[src/rtl/alu_seq_pkg.sv]
// Shared opcodes, sequencer FSM encoding and the buffered command record
// used by the ALU command sequencer.
package alu_seq_pkg;

    localparam logic [1:0] OP_ADD = 2'b00;
    localparam logic [1:0] OP_SUB = 2'b01;
    localparam logic [1:0] OP_MUL = 2'b10;
    localparam logic [1:0] OP_DIV = 2'b11;

    localparam int CMD_W = 34;
    localparam int SETTLE_W = 4;

    typedef enum logic [1:0] {
        ST_IDLE   = 2'd0,
        ST_SETTLE = 2'd1,
        ST_HOLD   = 2'd2
    } state_t;

    typedef struct packed {
        logic [1:0]  sel;
        logic [15:0] a;
        logic [15:0] b;
    } cmd_t;

    function automatic logic is_divz(input cmd_t c);
        return (c.sel == OP_DIV) && (c.b == 16'h0000);
    endfunction

endpackage

[src/rtl/alu_cmd_fifo.sv]
// Synchronous command FIFO with separate occupancy count; pointers wrap
// naturally because DEPTH is a power of two.
module alu_cmd_fifo
    import alu_seq_pkg::*;
#(
    parameter int DEPTH = 4,
    parameter int W     = CMD_W
) (
    input  logic                     clk,
    input  logic                     rst,
    input  logic                     push,
    input  logic                     pop,
    input  logic [W-1:0]             wdata,
    output logic [W-1:0]             rdata,
    output logic                     full,
    output logic                     empty,
    output logic [$clog2(DEPTH):0]   count
);

    localparam int AW = $clog2(DEPTH);

    logic [W-1:0]  mem [DEPTH];
    logic [AW-1:0] wr_ptr;
    logic [AW-1:0] rd_ptr;
    logic          do_push;
    logic          do_pop;

    assign full    = (count == (AW+1)'(DEPTH));
    assign empty   = (count == '0);
    assign do_push = push && !full;
    assign do_pop  = pop && !empty;
    assign rdata   = mem[rd_ptr];

    always_ff @(posedge clk) begin
        if (rst) begin
            wr_ptr <= '0;
            rd_ptr <= '0;
            count  <= '0;
        end else begin
            if (do_push) wr_ptr <= wr_ptr + 1'b1;
            if (do_pop)  rd_ptr <= rd_ptr + 1'b1;
            unique case ({do_push, do_pop})
                2'b10:   count <= count + 1'b1;
                2'b01:   count <= count - 1'b1;
                default: count <= count;
            endcase
        end
    end

    // Storage needs no reset: entries are only read once counted.
    always_ff @(posedge clk) begin
        if (do_push) mem[wr_ptr] <= wdata;
    end

endmodule

[src/rtl/alu_op_sequencer.sv]
// Buffers ALU commands, drives them one at a time into the external ALU,
// waits the settle time and returns the captured results in order.
module alu_op_sequencer
    import alu_seq_pkg::*;
#(
    parameter int DEPTH      = 4,
    parameter int SETTLE_CYC = 1,
    parameter int CNT_W      = 8
) (
    input  logic             clk,
    input  logic             rst,
    input  logic             cmd_valid,
    output logic             cmd_ready,
    input  logic [1:0]       cmd_sel,
    input  logic [15:0]      cmd_a,
    input  logic [15:0]      cmd_b,
    output logic [15:0]      alu_ina,
    output logic [15:0]      alu_inb,
    output logic [1:0]       alu_sel,
    input  logic [15:0]      alu_out,
    input  logic             alu_overflow,
    output logic             res_valid,
    input  logic             res_ready,
    output logic [15:0]      res_data,
    output logic             res_overflow,
    output logic [1:0]       res_sel,
    output logic             res_divz,
    output logic             busy,
    output logic [CNT_W-1:0] ovf_count
);

    state_t                       state;
    state_t                       next;
    cmd_t                         in_cmd;
    cmd_t                         head;
    logic [CMD_W-1:0]             head_bits;
    logic                         full;
    logic                         empty;
    logic [$clog2(DEPTH):0]       count;
    logic                         push;
    logic                         pop;
    logic                         capture;
    logic                         res_done;
    logic                         divz;
    logic [SETTLE_W-1:0]          settle_cnt;

    assign in_cmd    = '{sel: cmd_sel, a: cmd_a, b: cmd_b};
    assign head      = cmd_t'(head_bits);
    assign cmd_ready = !full;
    assign push      = cmd_valid && cmd_ready;
    assign busy      = (count != '0) || (state != ST_IDLE);

    alu_cmd_fifo #(
        .DEPTH (DEPTH),
        .W     (CMD_W)
    ) u_fifo (
        .clk   (clk),
        .rst   (rst),
        .push  (push),
        .pop   (pop),
        .wdata (in_cmd),
        .rdata (head_bits),
        .full  (full),
        .empty (empty),
        .count (count)
    );

    always_ff @(posedge clk) begin
        if (rst) state <= ST_IDLE;
        else     state <= next;
    end

    always_comb begin
        next = state;
        unique case (state)
            ST_IDLE: begin
                if (!empty) next = ST_SETTLE;
            end
            ST_SETTLE: begin
                if (settle_cnt == '0) next = ST_HOLD;
            end
            ST_HOLD: begin
                if (res_ready) next = empty ? ST_IDLE : ST_SETTLE;
            end
            default: next = ST_IDLE;
        endcase
    end

    // HOLD always has res_valid set, so res_ready alone completes it.
    always_comb begin
        pop      = 1'b0;
        capture  = 1'b0;
        res_done = 1'b0;
        unique case (state)
            ST_IDLE: begin
                pop = !empty;
            end
            ST_SETTLE: begin
                capture = (settle_cnt == '0);
            end
            ST_HOLD: begin
                res_done = res_ready;
                pop      = res_ready && !empty;
            end
            default: ;
        endcase
    end

    always_ff @(posedge clk) begin
        if (rst) begin
            alu_ina    <= '0;
            alu_inb    <= '0;
            alu_sel    <= '0;
            divz       <= 1'b0;
            settle_cnt <= '0;
        end else if (pop) begin
            alu_ina    <= head.a;
            alu_inb    <= head.b;
            alu_sel    <= head.sel;
            divz       <= is_divz(head);
            settle_cnt <= SETTLE_W'(SETTLE_CYC - 1);
        end else if (state == ST_SETTLE && settle_cnt != '0) begin
            settle_cnt <= settle_cnt - 1'b1;
        end
    end

    always_ff @(posedge clk) begin
        if (rst) begin
            res_valid    <= 1'b0;
            res_data     <= '0;
            res_overflow <= 1'b0;
            res_sel      <= '0;
            res_divz     <= 1'b0;
            ovf_count    <= '0;
        end else if (capture) begin
            res_valid    <= 1'b1;
            res_data     <= alu_out;
            res_overflow <= alu_overflow;
            res_sel      <= alu_sel;
            res_divz     <= divz;
            if (alu_overflow && ovf_count != '1)
                ovf_count <= ovf_count + 1'b1;
        end else if (res_done) begin
            res_valid <= 1'b0;
        end
    end

endmodule

[config.mk]
export PLATFORM = ihp-sg13g2
export DESIGN_NAME = alu_op_sequencer
export DESIGN_NICKNAME = d
export VERILOG_FILES = /design/src/rtl/alu_seq_pkg.sv /design/src/rtl/alu_cmd_fifo.sv /design/src/rtl/alu_op_sequencer.sv
export SDC_FILE = /design/constraint.sdc
export NUM_CORES = 1
export LEC_CHECK = 0
export ABC_AREA = 1
export ABC_CLOCK_PERIOD_IN_PS = 1000
export BUFFER_PORTS_ARGS = -buffer_cell sg13g2_buf_1
export CORE_MARGIN = 24
export CORE_UTILIZATION = 52
export CTS_CLUSTER_SIZE = 5
export DETAILED_ROUTE_END_ITERATION = 12
export PLACE_DENSITY = 0.78
export SLEW_MARGIN = 10
export SYNTH_ARGS = -nofsm -noshare
export SYNTH_HDL_FRONTEND = slang
export SYNTH_SLANG_ARGS = --single-unit
[constraint.sdc]
create_clock -name clk -period 1 [get_ports clk]
set_input_delay 0.2 -clock clk [delete_from_list [all_inputs] [get_ports clk]]
set_output_delay 0.2 -clock clk [all_outputs]
set_load 0.05 [all_outputs]
==> results.md, run 1 <==
- Via total after detailed routing: approximately 9400
- Largest stage delay, worst path: 190 ps
- Hold bufs inserted after CTS: 0
- Minimum period implied by the final worst setup slack: 1249 ps
- Remaining antenna violation count: 0
- Setup violations, final: 210
- Diode count: 0
- Maximum number of pins on one net before global-route repair: 9
- Max capacitance violation total: 0
- Outcome: finished with violations
- Post-synthesis instance area: roughly 18000 sq um
- Global-route Metal2 utilization: a little under a quarter
- Fraction of Metal4 tracks used by global routing: 0%
- Metal3 GRT Util: 13.66%
- Sequential fraction of the synthesis area: around 60%
- Unrepaired setup endpoints after global routing: yes
- Leakage power: between 700 and 800 nW
- Number of primary I/O pins: 120
- Clock skew after layout: between 5 and 6 ps
- Violated checks: setup timing
- Count of cells along the worst register-to-register path: 9
- Estimated wirelength of the detail-placed design: 26590 microns
- # clock sinks: around 220
- Area of the die: approximately 55000 sq um
- Pins over their fanout limit: 0
- Initial antenna violation count: 0
- Synthesized area per cell: approximately 16 sq um
- Final global-route overflow total: 0
- Endpoint of the most critical setup path: u_fifo.mem[3][23]
- R2r setup slk: -250 ps
- Slew Limit Fails: 0
- Transition time at the pin with the least slew margin: about 250 ps
- Number of library cell types mapped by synthesis: 30
- Fillers: roughly 1100
- Routed wire per std cell: ~26 microns
- Global-route usage over all layers: under 10%
- Per-cell via count in the routed design: ~5.6
- Most utilized layer in the global route result: Metal2
- Relative max-transition margin: about nine tenths
- Wire length of the first global-routing pass: ~59000 microns
- TritonCTS Buffers: 52
- Worst setup margin: -249.4 ps
- DRC errors left: 0
- Crit path launch: u_fifo.count[1]
- Hold violation total from the final report: 0
- Endpoint of the most critical register-to-register path: u_fifo.mem[3][23]
- Startpoint type of the worst setup path: flip-flop
- Initial DRC Count: ~590
- Final routed wirelength across all metal layers: 43690 microns
- Kind of path behind the tightest hold check: primary input to flip-flop
- Total power density per cell area: between 1500 and 2000 nW/um^2
- Total of buffers placed on input and output ports: around 120
- Worst path depth: 9
- Row cnt: 48
- Period Utilization, post-route: 124.9%
- Width of the die: around 230 microns
- Area growth, synth to finish: 50.18%
- Tap cells: 0
- Endpoint required time on the critical path: 1160 ps
- Height of the chip: 233.9 microns
- Clock slew seen by the registers of the worst setup and hold paths: roughly 20 ps
- Crit Path Max Fanout: 7
- Buffer levels on the longest clock path: 3
- Clock latency reported for the late side of the worst-skew pair: between 300 and 400 ps
- Via count of the first global-routing pass: between 8000 and 9000
- Proportion of layout cells with a drive suffix above 1: 23.00%
- Most common cell after layout, fill and taps aside: sg13g2_buf_1
- Cell family contributing the most delay on the critical path: simple AND/OR/NAND/NOR gates
- Initial core utilization: between 50 and 60%
- Critical Setup Path Class: flip-flop to flip-flop
- Slowest CP cell: sg13g2_dfrbpq_2
- Top cells by area in the synthesized netlist: sg13g2_dfrbpq_1 59%, sg13g2_nand2_1 12%, sg13g2_o21ai_1 10%
- Synth Register Bits: around 220
- Total negative slack for setup checks: -29080 ps
- Sequence of cells on the critical path: nor2_2, buf_2, nand2_2, and2_2, and2_2, nand2_2, buf_8, buf_8, o21ai_1
- Max Freq: 0.8004 GHz
- GP Congestion: about 0.56
- Post-synthesis cell count: 1114
- Cell chosen for the clock root: sg13g2_buf_8
- Layout Nets: roughly 1700
- Buf/Inv on CP: 3
- Worst setup EP type: flip-flop
- Deepest level of the CTS H-tree: 3
- Drt first pass iters: 4
- Most frequent cells in the layout: 219 x sg13g2_buf_1, 215 x sg13g2_tiehi, 206 x sg13g2_dfrbpq_1, 203 x sg13g2_o21ai_1, 188 x sg13g2_nand2_1
- Cell taking the most area after synthesis: sg13g2_dfrbpq_1
- Number of synthesis warnings: 1
- Critical register-to-register path startpoint: u_fifo.count[1]
- Hold slack: around 100 ps
- CTS tree: done
- VDD IR-drop max: about 25000 uV
- Share of the synthesized area in the top cell type: about three fifths
- WP data arrival: 1410 ps
- Placeable core area: ~34000 sq um
synth_stat cells, drive strengths merged:
master and n:
a21oi 74, nand2b 3, buf 73, nor2b 25, tiehi 1, a22oi 17
nor3 6, a21o 4, nand3b 1, xor2 1, nand3 20, o21ai 203
xnor2 1, and2 3, nand2 295, and3 1, nor2 63, dfrbpq 215
or3 1, inv 107
state kept, by name, indices dropped and copies added (netlist names), 3 cells and up, named ones only:
register / cells
u_fifo.mem: 136
ovf_count: 8
settle_cnt: 4
u_fifo.count: 3
alu_ina: 16
res_data: 16
alu_inb: 16
where the power goes:
part           internal (mW)  switching [mW]
sequential              16.5            1.49
combinational           5.81            7.21
clock                   7.67            3.20
through the flow:
stage                     total power, mW  worst slack (ps)  area, sq um  util (%)  cells
after floorplan                     23.89            -160.3        19980         -   1328
after global placement              26.60            -220.0        21560     63.96   1553
after detailed placement            26.97            -248.0        21560     63.96   1553
after CTS                           39.33            -226.4        25400     75.36   1643
after global routing                43.40            -307.0        26990     80.09   1674
final                               41.84            -249.4        26990     80.09   1674
how the worst min path moves through the flow:
stage / cells past startpoint / slack [ps] / from / endpoint
3_5_place_dp: 2 / 280 / res_data[10] / res_data[10]
4_1_cts: 3 / 70 / alu_out[8] / res_data[8]
2_1_floorplan: 2 / 260 / u_fifo.mem[0][13] / u_fifo.mem[0][13]
3_3_place_gp: 2 / 270 / res_data[8] / res_data[8]
5_1_grt: 3 / 80 / alu_out[1] / res_data[1]
6_report: 3 / 100 / alu_out[2] / res_data[2]
layout make-up:
class                      count  area (sq um)  share of cell area [%]
inverter                     107         616.9                   2.285
multi-input combinational    718          6572                   24.35
timing repair buffer         354          5247                   19.44
tie                          215          1560                   5.781
sequential                   215         10550                   39.08
clock buffer                  65          2448                   9.068
what timing repair did:
item / in CTS / in global routing
pin swaps: 21 / 53
setup buffers: 28 / 36
gates resized for setup: 163 / 181
setup endpoints to repair: 209 / 215
per-layer routing:
layer	wire (microns)	vias up
Metal1	-	4675
Metal5	46	-
Metal4	1839	4
Metal2	24640	4385
Metal3	17160	308
kinds of logic after synthesis:
group,Yosys count,share of synthesized area [%]
AO/OA/AOI/OAI,298,15.29
flip-flops,215,58.60
other,1,0.04038
buffers and inverters,180,8.016
AND/OR/NAND/NOR,418,17.89
XOR/XNOR,2,0.1615
worst min-delay path, stage by stage:
cell and delay, ps:
sg13g2_buf_1 50, sg13g2_o21ai_1 90, sg13g2_a21oi_1 40
No activity file was read; power rests on OpenSTA's default activity.
==> inputs of run 2 (changes only) <==
Settings changed: SKIP_LAST_GASP from default to 1.
==> run 2 against run 1 <==
Net effect: the flow still finishes with violations (setup timing); die area did not move; setup slack barely moved; via count rose by 1.6%; power barely moved; global-route usage barely moved; sequential power barely moved; clock-buffer cell count did not move; fmax barely moved; critical path depth did not move; flip-flop and latch count did not move; first-iteration DRC count rose by 2.5%; largest cell class unchanged; largest power group unchanged.
==> results.md, run 2 (synthesis gave the netlist of run 1 again) <==
- Outcome: finished with violations
- Violated checks: setup timing
- Setup violations, final: about 210
- Worst path depth: 9
- Remaining antenna violation count: 0
- Final global-route overflow total: 0
- # clock sinks: 215
- Deepest level of the CTS H-tree: 3
- Clock slew seen by the registers of the worst setup and hold paths: approximately 20 ps
- Hold violation total from the final report: 0
- Final routed wirelength across all metal layers: roughly 44000 microns
- Most common cell after layout, fill and taps aside: sg13g2_buf_1
- Clock latency reported for the late side of the worst-skew pair: about 320 ps
- Initial antenna violation count: 0
- Total design power: about 42 mW
- Endpoint of the most critical setup path: u_fifo.mem[3][23]
- Utilization of the core after routing: between 80 and 90%
- Crit Path Max Fanout: 7
- Diode count: 0
- Post-route cell area: ~27000 sq um
- Estimated wirelength of the detail-placed design: 26590 microns
- Total cell area at the placement stage: approximately 22000 sq um
- Max capacitance violation total: 0
- Register cell area after layout: ~11000 sq um
- Height of the chip: roughly 230 microns
- Post-route non-filler standard cell count: 1674
- Total power density per cell area: 1550 nW/um^2
- Most frequent cells in the layout: 219 x sg13g2_buf_1, 215 x sg13g2_tiehi, 206 x sg13g2_dfrbpq_1, 203 x sg13g2_o21ai_1, 188 x sg13g2_nand2_1
- Period Utilization, post-route: 124.9%
- WP data arrival: 1410 ps
- Count of cells along the worst register-to-register path: 9
- Buffer levels on the longest clock path: 3
- Total of buffers placed on input and output ports: around 120
- Critical Setup Path Class: flip-flop to flip-flop
- Slowest CP cell: sg13g2_dfrbpq_2
- Via count of the first global-routing pass: about 9000
- Unrepaired setup endpoints after global routing: yes
- Endpoint of the most critical register-to-register path: u_fifo.mem[3][23]
- Multi-input logic area: roughly 6600 sq um
- GP Congestion: around 0.56
- Hold bufs inserted after CTS: 0
- Routed wire per std cell: ~26 microns
- Row cnt: 48
- Area of the die: around 55000 sq um
- Width of the die: around 230 microns
- Placeable core area: roughly 34000 sq um
- Largest stage delay, worst path: approximately 190 ps
- Startpoint type of the worst setup path: flip-flop
- Maximum number of pins on one net before global-route repair: 9
- Minimum period implied by the final worst setup slack: about 1200 ps
- Critical register-to-register path startpoint: u_fifo.count[1]
- Wire length of the first global-routing pass: approximately 60000 microns
- TritonCTS Buffers: between 50 and 60
- Cell chosen for the clock root: sg13g2_buf_8
- Initial DRC Count: ~610
- Max Freq: between 0.8 and 0.9 GHz
- Crit path launch: u_fifo.count[1]
- Fillers: around 1100
- Slew Limit Fails: 0
- Cell family contributing the most delay on the critical path: simple AND/OR/NAND/NOR gates
- Endpoint required time on the critical path: about 1200 ps
- DRC errors left: 0
- Via total after detailed routing: 9521
- VDD IR-drop max: about 28000 uV
- Tap cells: 0
- Sequence of cells on the critical path: nor2_2, buf_2, nand2_2, and2_2, and2_2, nand2_2, buf_8, buf_8, o21ai_1
- Total instance count after detailed placement: 1553
- Worst setup EP type: flip-flop
- Proportion of layout cells with a drive suffix above 1: between 20% and 30%
- Per-cell via count in the routed design: ~5.7
- R2r setup slk: -250 ps
- Global-route usage over all layers: under 10%
- Leakage power: just over 700 nW
- Area growth, synth to finish: 50.05%
- Clock skew after layout: between 6 and 7 ps
- Initial core utilization: around 53%
- Layout Nets: 1718
- Transition time at the pin with the least slew margin: 250.3 ps
- CTS tree: done
- Pins over their fanout limit: 0
- Number of primary I/O pins: 120
- Worst setup margin: -249.5 ps
- Relative max-transition margin: roughly nine tenths
- Cell depth of the worst min-delay path: 3
- Max reg flops: 136
- Kind of path behind the tightest hold check: primary input to flip-flop
- Register bank with the most flops: u_fifo.mem
- Drt first pass iters: 4
- Buf/Inv on CP: 3
-- run 2: changes by cell type in the layout (fill, tap and decap cells not counted) --
cell | previous run | this run
sg13g2_buf_16 | 89 | 88
sg13g2_buf_8 | 69 | 70
sg13g2_inv_1 | 98 | 99
sg13g2_inv_2 | 4 | 3
-- run 2: metrics by stage --
step / hold slack, ps / setup TNS, ps / worst slack [ps]
finish: 99.49 / -28600 / -249.5
global route: 77.47 / -42060 / -307.0
CTS: 65.98 / -20620 / -226.4
detailed placement: 276.1 / -21270 / -248.0
global placement: 273.1 / -17090 / -220.0
floorplan: 264.4 / -19040 / -160.3
-- run 2: worst register-to-register path: cells and delay by family, from the launching register on --
kind                   cells  stage delay (ps)
flip-flops                 1              190
AO/OA/AOI/OAI              1              140
buffers and inverters      3              310
AND/OR/NAND/NOR            5              460
-- run 2: timing repair --
item / in CTS / in global routing
gates cloned: 0 / 0
pin swaps: 21 / 56
setup buffers: 28 / 36
setup endpoints to repair: 209 / 215
gates resized for setup: 159 / 183
-- run 2: power by group --
group	switching (mW)	internal, mW
clock network	3.19	7.67
logic	7.20	5.78
registers	1.50	16.5
total	11.9	29.9
-- run 2: worst min-delay path by stage --
stage                            startpoint                 to  slack [ps]
after floorplan           u_fifo.mem[0][13]  u_fifo.mem[0][13]         260
after global placement          res_data[8]        res_data[8]         270
after detailed placement       res_data[10]       res_data[10]         280
after CTS                        alu_out[8]        res_data[8]          70
after global routing            alu_out[10]       res_data[10]          80
final                            alu_out[1]        res_data[1]         100
-- run 2: per-layer routing --
metal	share of wire, %	routed length [microns]	GRT usage (%)	vias to the layer above
Metal5	0.014	6	0	-
Metal4	4.6	2026	0	4
Metal3	40	17350	13.68	351
Metal2	56	24290	23.83	4484
Metal1	-	-	-	4682
-- run 2: cell type report --
| class | count | area share [%] |
|---|---|---|
| clock buffer | 65 | 9.076 |
| inverter | 107 | 2.281 |
| multi-input combinational | 718 | 24.37 |
| sequential | 215 | 39.11 |
| tie | 215 | 5.786 |
| timing repair buffer | 354 | 19.38 |
==> inputs of run 3 (changes only) <==
Settings changed: CORE_ASPECT_RATIO from default to 0.6.
==> run 3 against run 2 <==
Net effect: the flow still finishes with violations (setup timing); critical path depth stayed put; die area is 1.1% higher; power is 4.2% higher; critical path type unchanged.
==> results.md, run 3 (synthesis gave the netlist of run 1 again) <==
- Per-cell via count in the routed design: between 6 and 7
- Max capacitance violation total: 0
- Count of cells along the worst register-to-register path: 9
- Register bank with the most flops: u_fifo.mem
- Post-route cell area: around 28000 sq um
- Total of buffers placed on input and output ports: between 100 and 150
- TritonCTS Buffers: 52
- Row cnt: 37
- Minimum period implied by the final worst setup slack: 1331 ps
- Startpoint type of the worst setup path: flip-flop
- DRC errors left: 0
- Total cell area at the placement stage: roughly 22000 sq um
- Buf/Inv on CP: 4
- CTS tree: done
- Buffer levels on the longest clock path: 3
- Violated checks: setup timing
- Hold slack: between 80 and 90 ps
- Register cell area after layout: 10550 sq um
- Sequence of cells on the critical path: nor2_2, nand2_2, nand3_1, buf_2, inv_4, nor2_2, inv_4, buf_8, o21ai_1
- Final global-route overflow total: 0
- Maximum number of pins on one net before global-route repair: 9
- Cell family contributing the most delay on the critical path: simple AND/OR/NAND/NOR gates
- Clock latency reported for the late side of the worst-skew pair: about 320 ps
- Largest stage delay, worst path: around 190 ps
- GP Congestion: 0.5221
- Multi-input logic area: between 6000 and 7000 sq um
- Drt first pass iters: 5
- Number of primary I/O pins: 120
- Via total after detailed routing: ~11000
- Final routed wirelength across all metal layers: roughly 56000 microns
- Slew Limit Fails: 0
- Fillers: 947
- Most frequent cells in the layout: 218 x sg13g2_buf_1, 215 x sg13g2_tiehi, 206 x sg13g2_dfrbpq_1, 203 x sg13g2_o21ai_1, 161 x sg13g2_nand2_2
- Clock slew seen by the registers of the worst setup and hold paths: about 20 ps
- Worst setup EP type: flip-flop
- Crit Path Max Fanout: 4
- Setup violations, final: approximately 210
- Worst setup margin: -331.0 ps
- Slowest CP cell: sg13g2_dfrbpq_2
- # clock sinks: approximately 220
- Hold violation total from the final report: 0
- Initial core utilization: between 50 and 60%
- Most common cell after layout, fill and taps aside: sg13g2_buf_1
- Leakage power: 671.9 nW
- Outcome: finished with violations
- Kind of path behind the tightest hold check: primary input to flip-flop
- Diode count: 0
- Total power density per cell area: around 1500 nW/um^2
- Hold bufs inserted after CTS: 0
- Height of the chip: a little under 200 microns
- Max reg flops: between 100 and 150
- Utilization of the core after routing: ~84%
- Total instance count after detailed placement: between 1500 and 2000
- Clock skew after layout: 11.34 ps
- Via count of the first global-routing pass: about 9600
- Post-route non-filler standard cell count: roughly 1700
- Wire length of the first global-routing pass: around 70000 microns
- Endpoint required time on the critical path: roughly 1200 ps
- Placeable core area: 33570 sq um
- Area of the die: 55300 sq um
- Layout Nets: between 1500 and 2000
- Cell depth of the worst min-delay path: 3
- Initial DRC Count: roughly 1000
- VDD IR-drop max: 23390 uV
- Area growth, synth to finish: 57.22%
- Max Freq: ~0.75 GHz
- Width of the die: between 200 and 300 microns
- Estimated wirelength of the detail-placed design: between 20000 and 30000 microns
- Transition time at the pin with the least slew margin: approximately 250 ps
- Critical Setup Path Class: flip-flop to flip-flop
- Cell chosen for the clock root: sg13g2_buf_8
- Total design power: between 40 and 50 mW
- Period Utilization, post-route: 133.1%
- Routed wire per std cell: around 33 microns
- Tap cells: 0
- Initial antenna violation count: 0
- Pins over their fanout limit: 0
- Remaining antenna violation count: 0
- Relative max-transition margin: 89.98%
- Global-route usage over all layers: 10.84%
- Proportion of layout cells with a drive suffix above 1: between 20% and 30%
- WP data arrival: ~1500 ps
- Deepest level of the CTS H-tree: 3
- Worst path depth: 9
- Unrepaired setup endpoints after global routing: yes
[run 3: final timing paths]
check,end,slack [ps],start
worst max-delay path,alu_ina[11],-330,u_fifo.count[1]
worst max register to register,alu_ina[11],-330,u_fifo.count[1]
worst min register to register,alu_inb[1],280,alu_inb[1]
worst min-delay path,res_data[11],80,alu_out[11]
[run 3: timing repair]
item	CTS	global route
pin swaps	35	49
setup buffers	51	39
resized for setup	305	161
setup endpoints to repair	204	225
[run 3: through the flow]
step / setup TNS [ps] / setup slack [ps]
2_1_floorplan: -19040 / -160.3
3_3_place_gp: -12980 / -154.2
3_5_place_dp: -21300 / -223.5
4_1_cts: -12340 / -186.3
5_1_grt: -50120 / -349.8
6_report: -40870 / -331.0
[run 3: worst min-delay path, delay by kind of cell]
| family | cells | cell delay [ps] |
|---|---|---|
| AO/OA/AOI/OAI | 2 | 110 |
| buffers and inverters | 1 | 50 |
[run 3: per-layer routing]
| layer | GRT usage, % | share of wire [%] | wire length, microns |
|---|---|---|---|
| Metal4 | 1.107 | 11 | 6346 |
| Metal2 | 28.45 | 51 | 28470 |
| Metal5 | 0.07953 | 0.31 | 172 |
| Metal3 | 15.40 | 38 | 21160 |
[run 3: layout make-up]
cell class | instances | area share (%)
timing repair buffer | 380 | 22.23
sequential | 215 | 37.33
inverter | 107 | 2.183
tie | 215 | 5.522
clock buffer | 61 | 8.559
multi-input combinational | 718 | 24.17
[run 3: power breakdown]
part / switching [mW] / internal [mW]
Combinational: 8.18 / 6.24
Sequential: 1.75 / 16.5
Clock: 3.28 / 7.62
Total: 13.2 / 30.3
